==> src/rtl/uart_pkg.sv <==
// Shared definitions for the parametrised UART transmit framer:
// parity-mode encodings, FSM state encoding and the parity-bit helper.
package uart_pkg;

    localparam logic [1:0] PAR_NONE = 2'b00;
    localparam logic [1:0] PAR_EVEN = 2'b01;
    localparam logic [1:0] PAR_ODD  = 2'b10;
    localparam logic [1:0] PAR_MARK = 2'b11;

    // Each state is named after the bit currently on the line.
    typedef enum logic [2:0] {
        IDLE   = 3'd0,
        ARM    = 3'd1,
        START  = 3'd2,
        DATA   = 3'd3,
        PARITY = 3'd4,
        STOP   = 3'd5
    } tx_state_e;

    // even_par is the XOR of the latched data word.
    function automatic logic parity_bit(input logic [1:0] mode, input logic even_par);
        case (mode)
            PAR_EVEN: parity_bit = even_par;
            PAR_ODD:  parity_bit = ~even_par;
            PAR_MARK: parity_bit = 1'b1;
            default:  parity_bit = 1'b1;
        endcase
    endfunction

endpackage

==> src/rtl/uart_tx_shreg.sv <==
// Data shift register for the UART framer: loads a word, shifts one bit per
// request in the configured order and keeps the word's even parity.
module uart_tx_shreg #(
    parameter int DATA_BITS = 8,
    parameter int MSB_FIRST = 0
) (
    input  logic                 clk,
    input  logic                 rst_n,
    input  logic                 load,
    input  logic                 shift,
    input  logic [DATA_BITS-1:0] din,
    output logic                 bit_out,
    output logic                 par_out
);

    logic [DATA_BITS-1:0] sh_q, sh_d, sh_next_s;
    logic                 par_q, par_d;

    // The outgoing bit always sits at the end selected by MSB_FIRST.
    generate
        if (MSB_FIRST != 0) begin : g_msb
            assign bit_out   = sh_q[DATA_BITS-1];
            assign sh_next_s = {sh_q[DATA_BITS-2:0], 1'b0};
        end else begin : g_lsb
            assign bit_out   = sh_q[0];
            assign sh_next_s = {1'b0, sh_q[DATA_BITS-1:1]};
        end
    endgenerate

    assign par_out = par_q;

    // Next-state: load has priority over shift; parity is fixed at load time.
    always_comb begin
        sh_d  = sh_q;
        par_d = par_q;
        if (load) begin
            sh_d  = din;
            par_d = ^din;
        end else if (shift) begin
            sh_d = sh_next_s;
        end else begin
            sh_d = sh_q;
        end
    end

    // Shift register and parity flops.
    always_ff @(posedge clk or negedge rst_n) begin
        if (!rst_n) begin
            sh_q  <= '0;
            par_q <= 1'b0;
        end else begin
            sh_q  <= sh_d;
            par_q <= par_d;
        end
    end

endmodule

==> src/rtl/uart_tx_frame.sv <==
// UART transmit framer: pops words from a FWFT FIFO and sends start, data,
// optional parity and stop bits paced by an external baud tick.
module uart_tx_frame
    import uart_pkg::*;
#(
    parameter int DATA_BITS = 8,
    parameter int STOP_BITS = 1,
    parameter int MSB_FIRST = 0
) (
    input  logic                 clk,
    input  logic                 rst_n,
    input  logic                 tx_clk_bps,
    input  logic [DATA_BITS-1:0] tx_data,
    input  logic                 tx_buf_not_empty,
    output logic                 tx_read_buf,
    input  logic [1:0]           parity_mode,
    output logic                 tx_pin_out,
    output logic                 tx_band_sig,
    output logic                 tx_done
);

    localparam int                CNT_W     = $clog2(DATA_BITS);
    localparam logic [CNT_W-1:0]  LAST_BIT  = CNT_W'(DATA_BITS - 1);
    localparam logic              STOP_LAST = 1'(STOP_BITS - 1);

    tx_state_e        state_q, state_d;
    logic [CNT_W-1:0] bit_cnt_q, bit_cnt_d;
    logic             stop_cnt_q, stop_cnt_d;
    logic [1:0]       mode_q, mode_d;
    logic             pin_q, pin_d;
    logic             band_q, band_d;
    logic             read_q, read_d;
    logic             done_q, done_d;
    logic             load_s, shift_s, sh_bit_s, sh_par_s;

    uart_tx_shreg #(
        .DATA_BITS(DATA_BITS),
        .MSB_FIRST(MSB_FIRST)
    ) u_shreg (
        .clk    (clk),
        .rst_n  (rst_n),
        .load   (load_s),
        .shift  (shift_s),
        .din    (tx_data),
        .bit_out(sh_bit_s),
        .par_out(sh_par_s)
    );

    // Framing FSM next-state; every output is registered so the line only moves on ticks.
    always_comb begin
        state_d    = state_q;
        bit_cnt_d  = bit_cnt_q;
        stop_cnt_d = stop_cnt_q;
        mode_d     = mode_q;
        pin_d      = pin_q;
        band_d     = band_q;
        read_d     = 1'b0;
        done_d     = 1'b0;
        load_s     = 1'b0;
        shift_s    = 1'b0;
        case (state_q)
            IDLE: begin
                pin_d = 1'b1;
                if (tx_buf_not_empty) begin
                    read_d  = 1'b1;
                    load_s  = 1'b1;
                    mode_d  = parity_mode;
                    band_d  = 1'b1;
                    state_d = ARM;
                end else begin
                    band_d = 1'b0;
                end
            end
            ARM: begin
                if (tx_clk_bps) begin
                    pin_d   = 1'b0;
                    state_d = START;
                end else begin
                    state_d = ARM;
                end
            end
            START: begin
                if (tx_clk_bps) begin
                    pin_d     = sh_bit_s;
                    shift_s   = 1'b1;
                    bit_cnt_d = '0;
                    state_d   = DATA;
                end else begin
                    state_d = START;
                end
            end
            DATA: begin
                if (tx_clk_bps) begin
                    if (bit_cnt_q != LAST_BIT) begin
                        bit_cnt_d = bit_cnt_q + CNT_W'(1);
                        pin_d     = sh_bit_s;
                        shift_s   = 1'b1;
                    end else if (mode_q != PAR_NONE) begin
                        pin_d   = parity_bit(mode_q, sh_par_s);
                        state_d = PARITY;
                    end else begin
                        pin_d      = 1'b1;
                        stop_cnt_d = 1'b0;
                        state_d    = STOP;
                    end
                end else begin
                    state_d = DATA;
                end
            end
            PARITY: begin
                if (tx_clk_bps) begin
                    pin_d      = 1'b1;
                    stop_cnt_d = 1'b0;
                    state_d    = STOP;
                end else begin
                    state_d = PARITY;
                end
            end
            STOP: begin
                if (tx_clk_bps) begin
                    if (stop_cnt_q != STOP_LAST) begin
                        stop_cnt_d = stop_cnt_q + 1'b1;
                    end else begin
                        done_d = 1'b1;
                        // Back-to-back: the next start bit begins on this same tick.
                        if (tx_buf_not_empty) begin
                            read_d  = 1'b1;
                            load_s  = 1'b1;
                            mode_d  = parity_mode;
                            pin_d   = 1'b0;
                            state_d = START;
                        end else begin
                            pin_d   = 1'b1;
                            band_d  = 1'b0;
                            state_d = IDLE;
                        end
                    end
                end else begin
                    state_d = STOP;
                end
            end
            default: begin
                state_d = IDLE;
                pin_d   = 1'b1;
                band_d  = 1'b0;
            end
        endcase
    end

    // State, counters and registered outputs.
    always_ff @(posedge clk or negedge rst_n) begin
        if (!rst_n) begin
            state_q    <= IDLE;
            bit_cnt_q  <= '0;
            stop_cnt_q <= 1'b0;
            mode_q     <= PAR_NONE;
            pin_q      <= 1'b1;
            band_q     <= 1'b0;
            read_q     <= 1'b0;
            done_q     <= 1'b0;
        end else begin
            state_q    <= state_d;
            bit_cnt_q  <= bit_cnt_d;
            stop_cnt_q <= stop_cnt_d;
            mode_q     <= mode_d;
            pin_q      <= pin_d;
            band_q     <= band_d;
            read_q     <= read_d;
            done_q     <= done_d;
        end
    end

    assign tx_pin_out  = pin_q;
    assign tx_band_sig = band_q;
    assign tx_read_buf = read_q;
    assign tx_done     = done_q;

endmodule

==> config.mk <==
export PLATFORM = asap7
export DESIGN_NAME = uart_tx_frame
export DESIGN_NICKNAME = d
export VERILOG_FILES = /design/src/rtl/uart_pkg.sv /design/src/rtl/uart_tx_shreg.sv /design/src/rtl/uart_tx_frame.sv
export SDC_FILE = /design/constraint.sdc
export NUM_CORES = 1
export LEC_CHECK = 0
export BUFFER_PORTS_ARGS = -buffer_cell BUFx4_ASAP7_75t_R
export CORE_MARGIN = 1
export CORE_UTILIZATION = 47
export CORNER = TC
export DETAILED_ROUTE_END_ITERATION = 6
export PLACE_DENSITY = 0.68
export REMOVE_ABC_BUFFERS = 1
export SLEW_MARGIN = 40
export SYNTH_ARGS = -nofsm -noshare
export SYNTH_HDL_FRONTEND = slang
export SYNTH_SLANG_ARGS = --single-unit
==> constraint.sdc <==
# times in ps, capacitances in fF
create_clock -name clk -period 316 [get_ports clk]
set_input_delay 63.2 -clock clk [delete_from_list [all_inputs] [get_ports clk]]
set_output_delay 63.2 -clock clk [all_outputs]
set_load 0.5 [all_outputs]
==> asap7_excerpts/config.mk <==
# From asap7/config.mk (excerpt)
# A value set with ?= is a default, which the design's own settings replace.
export DONT_USE_CELLS          = *x1p*_ASAP7* *xp*_ASAP7*
export DONT_USE_CELLS          += SDF* ICG*
export IO_PLACER_H             ?= M4
export IO_PLACER_V             ?= M5
export MIN_ROUTING_LAYER       ?= M2
export MIN_CLK_ROUTING_LAYER   ?= M4
export MAX_ROUTING_LAYER       ?= M7
==> asap7_excerpts/tech.lef <==
# From asap7/lef/asap7_tech_1x_201209.lef (excerpt)
LAYER M2
  TYPE ROUTING ;
  DIRECTION HORIZONTAL ;
  WIDTH 0.018 ;
  PITCH 0.045 0.036 ;
END M2
LAYER M3
  TYPE ROUTING ;
  DIRECTION VERTICAL ;
  PITCH 0.036 ;
  WIDTH 0.018 ;
END M3
LAYER M4
  TYPE ROUTING ;
  DIRECTION HORIZONTAL ;
  PITCH 0.048 ;
  WIDTH 0.024 ;
END M4
LAYER M5
  TYPE ROUTING ;
  DIRECTION VERTICAL ;
  PITCH 0.048 ;
  WIDTH 0.024 ;
END M5
LAYER M6
  TYPE ROUTING ;
  DIRECTION HORIZONTAL ;
  PITCH 0.064 ;
  WIDTH 0.032 ;
END M6
LAYER M7
  TYPE ROUTING ;
  DIRECTION VERTICAL ;
  PITCH 0.064 ;
  WIDTH 0.032 ;
  TYPE ROUTING ;
  DIRECTION VERTICAL ;
END M7
# From asap7/lef/asap7sc7p5t_28_R_1x_220121a.lef (excerpt)
SITE asap7sc7p5t
  CLASS CORE ;
  SIZE 0.054 BY 0.270 ;
END asap7sc7p5t
==> asap7_excerpts/setRC.tcl <==
# From asap7/setRC.tcl (excerpt)
# kohm/um and fF/um, for estimates until the routed wires are extracted.
set_layer_rc -layer M2 -resistance 4.62311E-02 -capacitance 1.84542E-01
set_layer_rc -layer M3 -resistance 3.63251E-02 -capacitance 1.53955E-01
set_layer_rc -layer M4 -resistance 2.03083E-02 -capacitance 1.89434E-01
set_layer_rc -layer M5 -resistance 1.93005E-02 -capacitance 1.71593E-01
set_layer_rc -layer M6 -resistance 1.18619E-02 -capacitance 1.76146E-01
set_layer_rc -layer M7 -resistance 1.25311E-02 -capacitance 1.47030E-01
set_wire_rc -signal -resistance 3.23151E-02 -capacitance 1.73323E-01
set_wire_rc -clock -resistance 5.13971E-02 -capacitance 1.44549E-01
==> asap7_excerpts/cells.lib <==
/* Excerpt of the cell library that the flow read, with its values unchanged. Cells: for some kinds
   of gate, the type with the most instances after synthesis. It also covers part of the worst setup
   path after layout. Delay tables are given for some arcs of that path. All files have the units
   and conditions of the first. Other cells, attributes and tables are omitted. */
/* asap7/lib/NLDM/asap7sc7p5t_AO_RVT_TT_nldm_211120.lib.gz */
library (asap7sc7p5t_AO_RVT_TT_nldm_211120) {
  delay_model : table_lookup;
  capacitive_load_unit (1,ff);
  leakage_power_unit : "1pW";
  time_unit : "1ps";
  voltage_unit : "1V";
  nom_temperature : 25;
  nom_voltage : 0.7;
  operating_conditions (PVT_0P7V_25C) {
    process : 1;
    temperature : 25;
    voltage : 0.7;
  }
  lu_table_template (delay_template_7x7_x1) {
    variable_1 : input_net_transition;
    variable_2 : total_output_net_capacitance;
  }
  cell (AO21x1_ASAP7_75t_R) {
    area : 0.08748;
    leakage_power () {
      value : 121.333;
    }
    pin (Y) {
      direction : output;
      function : "(A1 * A2) + (B)";
    }
    pin (A1) {
      direction : input;
      capacitance : 0.556025;
    }
    pin (A2) {
      direction : input;
      capacitance : 0.57002;
    }
    pin (B) {
      direction : input;
      capacitance : 0.570737;
    }
  }
  cell (AOI21x1_ASAP7_75t_R) {
    area : 0.11664;
    pin (Y) {
      direction : output;
      function : "(!A1 * !B) + (!A2 * !B)";
      timing () {
        related_pin : "A1";
        timing_sense : negative_unate;
        timing_type : combinational;
        cell_fall (delay_template_7x7_x1) {
          index_1 ("5, 10, 20, 40, 80, 160, 320");
          index_2 ("0.36, 0.72, 1.44, 2.88, 5.76, 11.52, 23.04");
          values ( \
            "6.9247, 8.00895, 10.1289, 14.2799, 22.5099, 38.838, 71.5147", \
            "8.50124, 9.59464, 11.6793, 15.8575, 24.0835, 40.409, 73.1227", \
            "10.8871, 12.3065, 14.8763, 19.2206, 27.3657, 43.7184, 76.4218", \
            "13.9507, 15.9235, 19.3821, 25.0564, 34.2292, 50.5157, 82.9706", \
            "17.9599, 20.5863, 25.2465, 32.6864, 45.0458, 64.0724, 96.4819", \
            "23.1879, 26.6457, 32.806, 42.8356, 59.5936, 84.6131, 123.871", \
            "29.6373, 34.2868, 42.3219, 55.9951, 78.002, 112.476, 164.129" \
          );
        }
      }
    }
    pin (A1) {
      direction : input;
      capacitance : 1.11252;
    }
    pin (A2) {
      direction : input;
      capacitance : 0.963289;
    }
    pin (B) {
      direction : input;
      capacitance : 1.13437;
    }
  }
}
/* asap7/lib/NLDM/asap7sc7p5t_INVBUF_RVT_TT_nldm_220122.lib.gz */
library (asap7sc7p5t_INVBUF_RVT_TT_nldm_211120) {
  cell (INVx1_ASAP7_75t_R) {
    area : 0.04374;
    leakage_power () {
      value : 51.1588;
    }
    pin (Y) {
      direction : output;
      function : "!A";
    }
    pin (A) {
      direction : input;
      capacitance : 0.619928;
    }
  }
}
/* asap7/lib/NLDM/asap7sc7p5t_SEQ_RVT_TT_nldm_220123.lib */
library (asap7sc7p5t_SEQ_RVT_TT_nldm_220123) {
  lu_table_template (delay_template_7x7) {
    variable_1 : input_net_transition;
    variable_2 : total_output_net_capacitance;
  }
  cell (DFFASRHQNx1_ASAP7_75t_R) {
    area : 0.37908;
    leakage_power () {
      value : 288.555;
    }
    pin (QN) {
      direction : output;
      function : "IQN";
      timing () {
        related_pin : "CLK";
        timing_sense : non_unate;
        timing_type : rising_edge;
        cell_fall (delay_template_7x7) {
          index_1 ("5, 10, 20, 40, 80, 160, 320");
          index_2 ("0.72, 1.44, 2.88, 5.76, 11.52, 23.04, 46.08");
          values ( \
            "52.3163, 58.133, 67.2161, 80.6453, 102.26, 141.037, 216.121", \
            "54.0278, 59.8579, 68.9454, 82.3745, 103.994, 142.767, 217.848", \
            "57.3852, 63.2169, 72.3062, 85.7377, 107.359, 146.133, 221.215", \
            "63.0432, 68.8819, 77.9739, 91.4094, 113.046, 151.79, 226.828", \
            "71.2421, 77.1001, 86.1947, 99.6339, 121.274, 160.028, 235.072", \
            "82.509, 88.3227, 97.4044, 110.844, 132.466, 171.227, 246.26", \
            "97.6352, 103.419, 112.47, 125.896, 147.549, 186.348, 261.403" \
          );
        }
      }
    }
    pin (CLK) {
      direction : input;
      capacitance : 0.462899;
    }
    pin (D) {
      direction : input;
      capacitance : 0.561679;
    }
    pin (RESETN) {
      direction : input;
      capacitance : 0.73979;
    }
    pin (SETN) {
      direction : input;
      capacitance : 1.07945;
    }
    ff (IQN,IQNN) {
      clear : "!SETN";
      clocked_on : "CLK";
      next_state : "!D";
      preset : "!RESETN";
    }
  }
}
/* asap7/lib/NLDM/asap7sc7p5t_SIMPLE_RVT_TT_nldm_211120.lib.gz */
library (asap7sc7p5t_SIMPLE_RVT_TT_nldm_211120) {
  cell (OR3x1_ASAP7_75t_R) {
    area : 0.08748;
    leakage_power () {
      value : 98.7865;
    }
    pin (Y) {
      direction : output;
      function : "(A) + (B) + (C)";
    }
    pin (A) {
      direction : input;
      capacitance : 0.591509;
    }
    pin (B) {
      direction : input;
      capacitance : 0.553062;
    }
    pin (C) {
      direction : input;
      capacitance : 0.553348;
    }
  }
}
# Cells and area after synthesis, for the excerpt's cell types
# synth_cells_by_type
cell,n,total_area_um2
DFFASRHQNx1,21,7.961
INVx1,19,0.831
OR3x1,15,1.312
AO21x1,11,0.962
AOI21x1,3,0.350
types not in the excerpt (23),72,8.281
all cells,141,19.698

# Slew, load and delay along the final worst setup path
# With extracted wires. A load is pins plus wire; the timer also models wire resistance, so a delay can differ from the table's value at that load.
# layout_launch
path_kind,register to register
launch_clk_at_ps,47.3
# layout_path_arcs
cell,pins,edge_in_out,input_wire_delay_ps,input_transition_ps,fanout,load_cap_fF,cell_delay_ps,out_arrival_ps
DFFASRHQNx1,CLK->QN,rise->fall,0.0,36.8,7,6.02,90.9,138.2
NAND2x1,A->Y,fall->rise,1.0,60.2,3,3.18,39.4,178.6
AOI21x1,A1->Y,rise->fall,0.3,44.8,8,6.65,37.8,216.7
BUFx6f,A->Y,fall->fall,0.8,52.3,19,16.33,38.0,255.5
NOR2x2,A->Y,fall->rise,1.9,26.9,8,7.65,27.4,284.8
OA31x2,A1->Y,rise->rise,0.9,50.4,1,1.03,40.2,326.0
# layout_capture
t_arrival_ps,326.1
required_ps,349.3
slack_ps,23.2

==> flow_summary.yaml <==
run_status:
  status: "complete, no violations"
route:
  routedWlPerCell_um: 1.47
  dr_wl_m4_um: 23
  drt-pass1-iter-count: 2
  dr_wl_m3_um: 165
  route.detailed.drc: 0
  drt-total-wl_um: 336
  vias: 1333
  initialDrtViolationCount: 39
  routedLengthm2_um: 131
  vias_per_cell: 5.82
  ant_nets: 0
setup_path:
  crit_path_end_kind: "flip-flop"
  cp_max_fo: 19
  crit_path_start_kind: "flip-flop"
  worstSetupPathType: "reg2reg"
  required_ps: 349
  reg2reg_setup_slack_ps: 23
  cp.arrival_ps: 326
place:
  finalWeightedCongestion: 0.487
  dp_cells: 225
  dp_slack_ps: 32.5
  portBuffers: 17
  hpwl_um: 264
sta:
  worst_pin_slew_ps: 80.4
  final.period_utilization_pct: 92.7
  setup_slack_ps: 23.2
  slew-limit-headroom_pct: 74.9
  rsz0062_at_grt: "no"
  maxSlewViolCount: 0
  hold_viol: 0
  finalCriticalPeriod_ps: 293
  finClkSkew_ps: 4.28
  timing.fmax_ghz: 3.42
  setup_violations: 0
cts:
  cts_hold_buf: 0
  htree_levels: 1
  cts_setup_buffers: 0
  clkTransAtPathRegs_ps: 39
  cts_root_buf: "BUFx2"
  clockBufferDepth: 2
  post_cts_resize_count: 0
  cts_buffers: 3
  clock_sinks: 21
  clock_latency_ps: 48
  cts_tree: "built"
hold_path:
  min_path_type: "in2async"
global_route:
  top_usage_layer: "M2"
  grt_pass1_wl_um: 559
  grtUsagem3_pct: 12.3
  grt_pass1_vias: 1283
  overflow: 0
  track_usage_pct: 6.27
  gr-usage-m2_pct: 14.2
  grt_util_m4_pct: 1.91
  grt_max_degree: 22
floorplanning:
  die_w_um: 8.47
  initial_core_util_pct: 49.4
  dieArea_sq_um: 71.8
  core_area_sq_um: 39.9
  num_rows: 23
  die_h_um: 8.47
  boundaryPins: 18
power:
  max-vdd-ir-drop_mv: 4.22
  leakage_nw: 16.9
  powerDensity_mw_per_mm2: 16400
logic_synthesis:
  syn_inst: 141
  synth_common_cells: "DFFASRHQNx1, INVx1, OR3x1"
  synthArstFlopShare_pct: 100
  yosysWarningCount: 1
  synth_area_sq_um: 19.7
  yosys.area.top_type_share_pct: 40.4
  synth_xor_area_share_pct: 5.70
  synth_simple_gate_area_share_pct: 23.5
  synth_area_leaders: "DFFASRHQNx1, OA31x2, OR3x1"
  synth_area_per_cell_sq_um: 0.140
  synth_comb_area_leader: "simple AND/OR/NAND/NOR gates"
  synth-compound-area-share_pct: 21.0
  yosysMostFrequentCell: "DFFASRHQNx1"
  ys_seq_area_share_pct: 40.4
  synthFlopType: "DFFASRHQNx1"
  synth_top_cell_by_area: "DFFASRHQNx1"
  ys_ff_latch: 21
  synthAdderAreaFrac_pct: 0.666
  synth_cell_types: 28
finish:
  fill_cells: 239
  finalNetCount: 198
  final_util_pct: 60.4
  area_delta_synth_final_pct: 22.4
  stdcell_count: 229
  antenna_cells: 0
  drive_gt1_share_pct: 33.9
run:
  maxCapViolCount: 0
sequential cells by signal, summed over array words and instances (netlist names):
name	flops
tx_read_buf	1
state_q	3
tx_done	1
bit_cnt_q	3
tx_pin_out	1
u_shreg.par_out	1
u_shreg.sh_q	8
mode_q	2
tx_band_sig	1
cell type report:
cell class              instances  area (sq um)  share of cell area [%]
multi-input cells              91          10.0                    41.6
inverters                      22          1.02                    4.23
repair buffers                 24          2.41                    9.98
well taps                      46          1.34                    5.57
flip-flops and latches         21          7.96                    33.0
tie cells                      21         0.919                    3.81
clock buffers                   4         0.423                    1.75
per-stage QoR:
step / power, mW / cell area, sq um / hold slack [ps] / setup TNS [ps]
floorplan: 0.306 / 19.9 / 36.5 / -49.0
global placement: 0.345 / 23.7 / 62.1 / 0
detailed placement: 0.349 / 23.7 / 63.6 / 0
CTS: 0.396 / 24.1 / 15.5 / 0
global route: 0.408 / 24.1 / 14.9 / 0
finish: 0.394 / 24.1 / 15.9 / 0
kinds of logic (layout without fill, tap and decap cells):
logic type	count (synthesis)	after routing
AOI/OAI and AO/OA	32	32
xor gates and xnor gates	7	7
adders and majority gates	1	1
and+or+nand+nor	51	51
other	1	21
DFF	21	21
buffers and inverters	28	50
where the power goes:
part | internal [mW] | switching [mW] | total (mW)
logic | 0.109 | 0.0892 | 0.198
clock network | 0.0231 | 0.0253 | 0.0484
registers | 0.119 | 0.0289 | 0.148
total | 0.251 | 0.143 | 0.394
worst max-delay path, stage by stage (launching register included):
cell and delay, ps:
DFFASRHQNx1 91, NAND2x1 39, AOI21x1 38, BUFx6f 38
NOR2x2 27, OA31x2 40
path summary, 6_finish.rpt:
| path | start | cells after the start | to |
|---|---|---|---|
| setup / recovery | state_q[2] | 5 | u_shreg.sh_q[6] |
| hold / removal | rst_n | 1 | bit_cnt_q[2] |
| setup reg to reg | state_q[2] | 5 | u_shreg.sh_q[6] |
| hold reg to reg | bit_cnt_q[2] | 1 | bit_cnt_q[2] |
| max in group asynchronous | rst_n | 1 | tx_pin_out |
| min in group clk | parity_mode[0] | 2 | mode_q[0] |
layout by cell type (no fill, tap or decap), types with 2 or more instances in the layout:
cell type and count:
AND2x2 8, BUFx2 3, INVx2 2, OAI21x1 3, OR4x1 2, NOR2x1 10
TIEHIx1 21, INVx1 19, XNOR2x2 7, AO21x1 11, BUFx4 17, OA31x2 7
NAND2x1 7, OR3x1 15, AND4x1 3, BUFx3 6, OA21x2 4, AND3x1 3
AOI21x1 3, DFFASRHQNx1 21
layer usage:
layer / vias to the layer above / share of wire, %
M1: 533 / -
M2: 734 / 39
M3: 49 / 49
M4: 17 / 6.8
M5: 0 / 4.8
M6: 0 / 0
M7: - / 0
(Power assumes the default switching activity.)
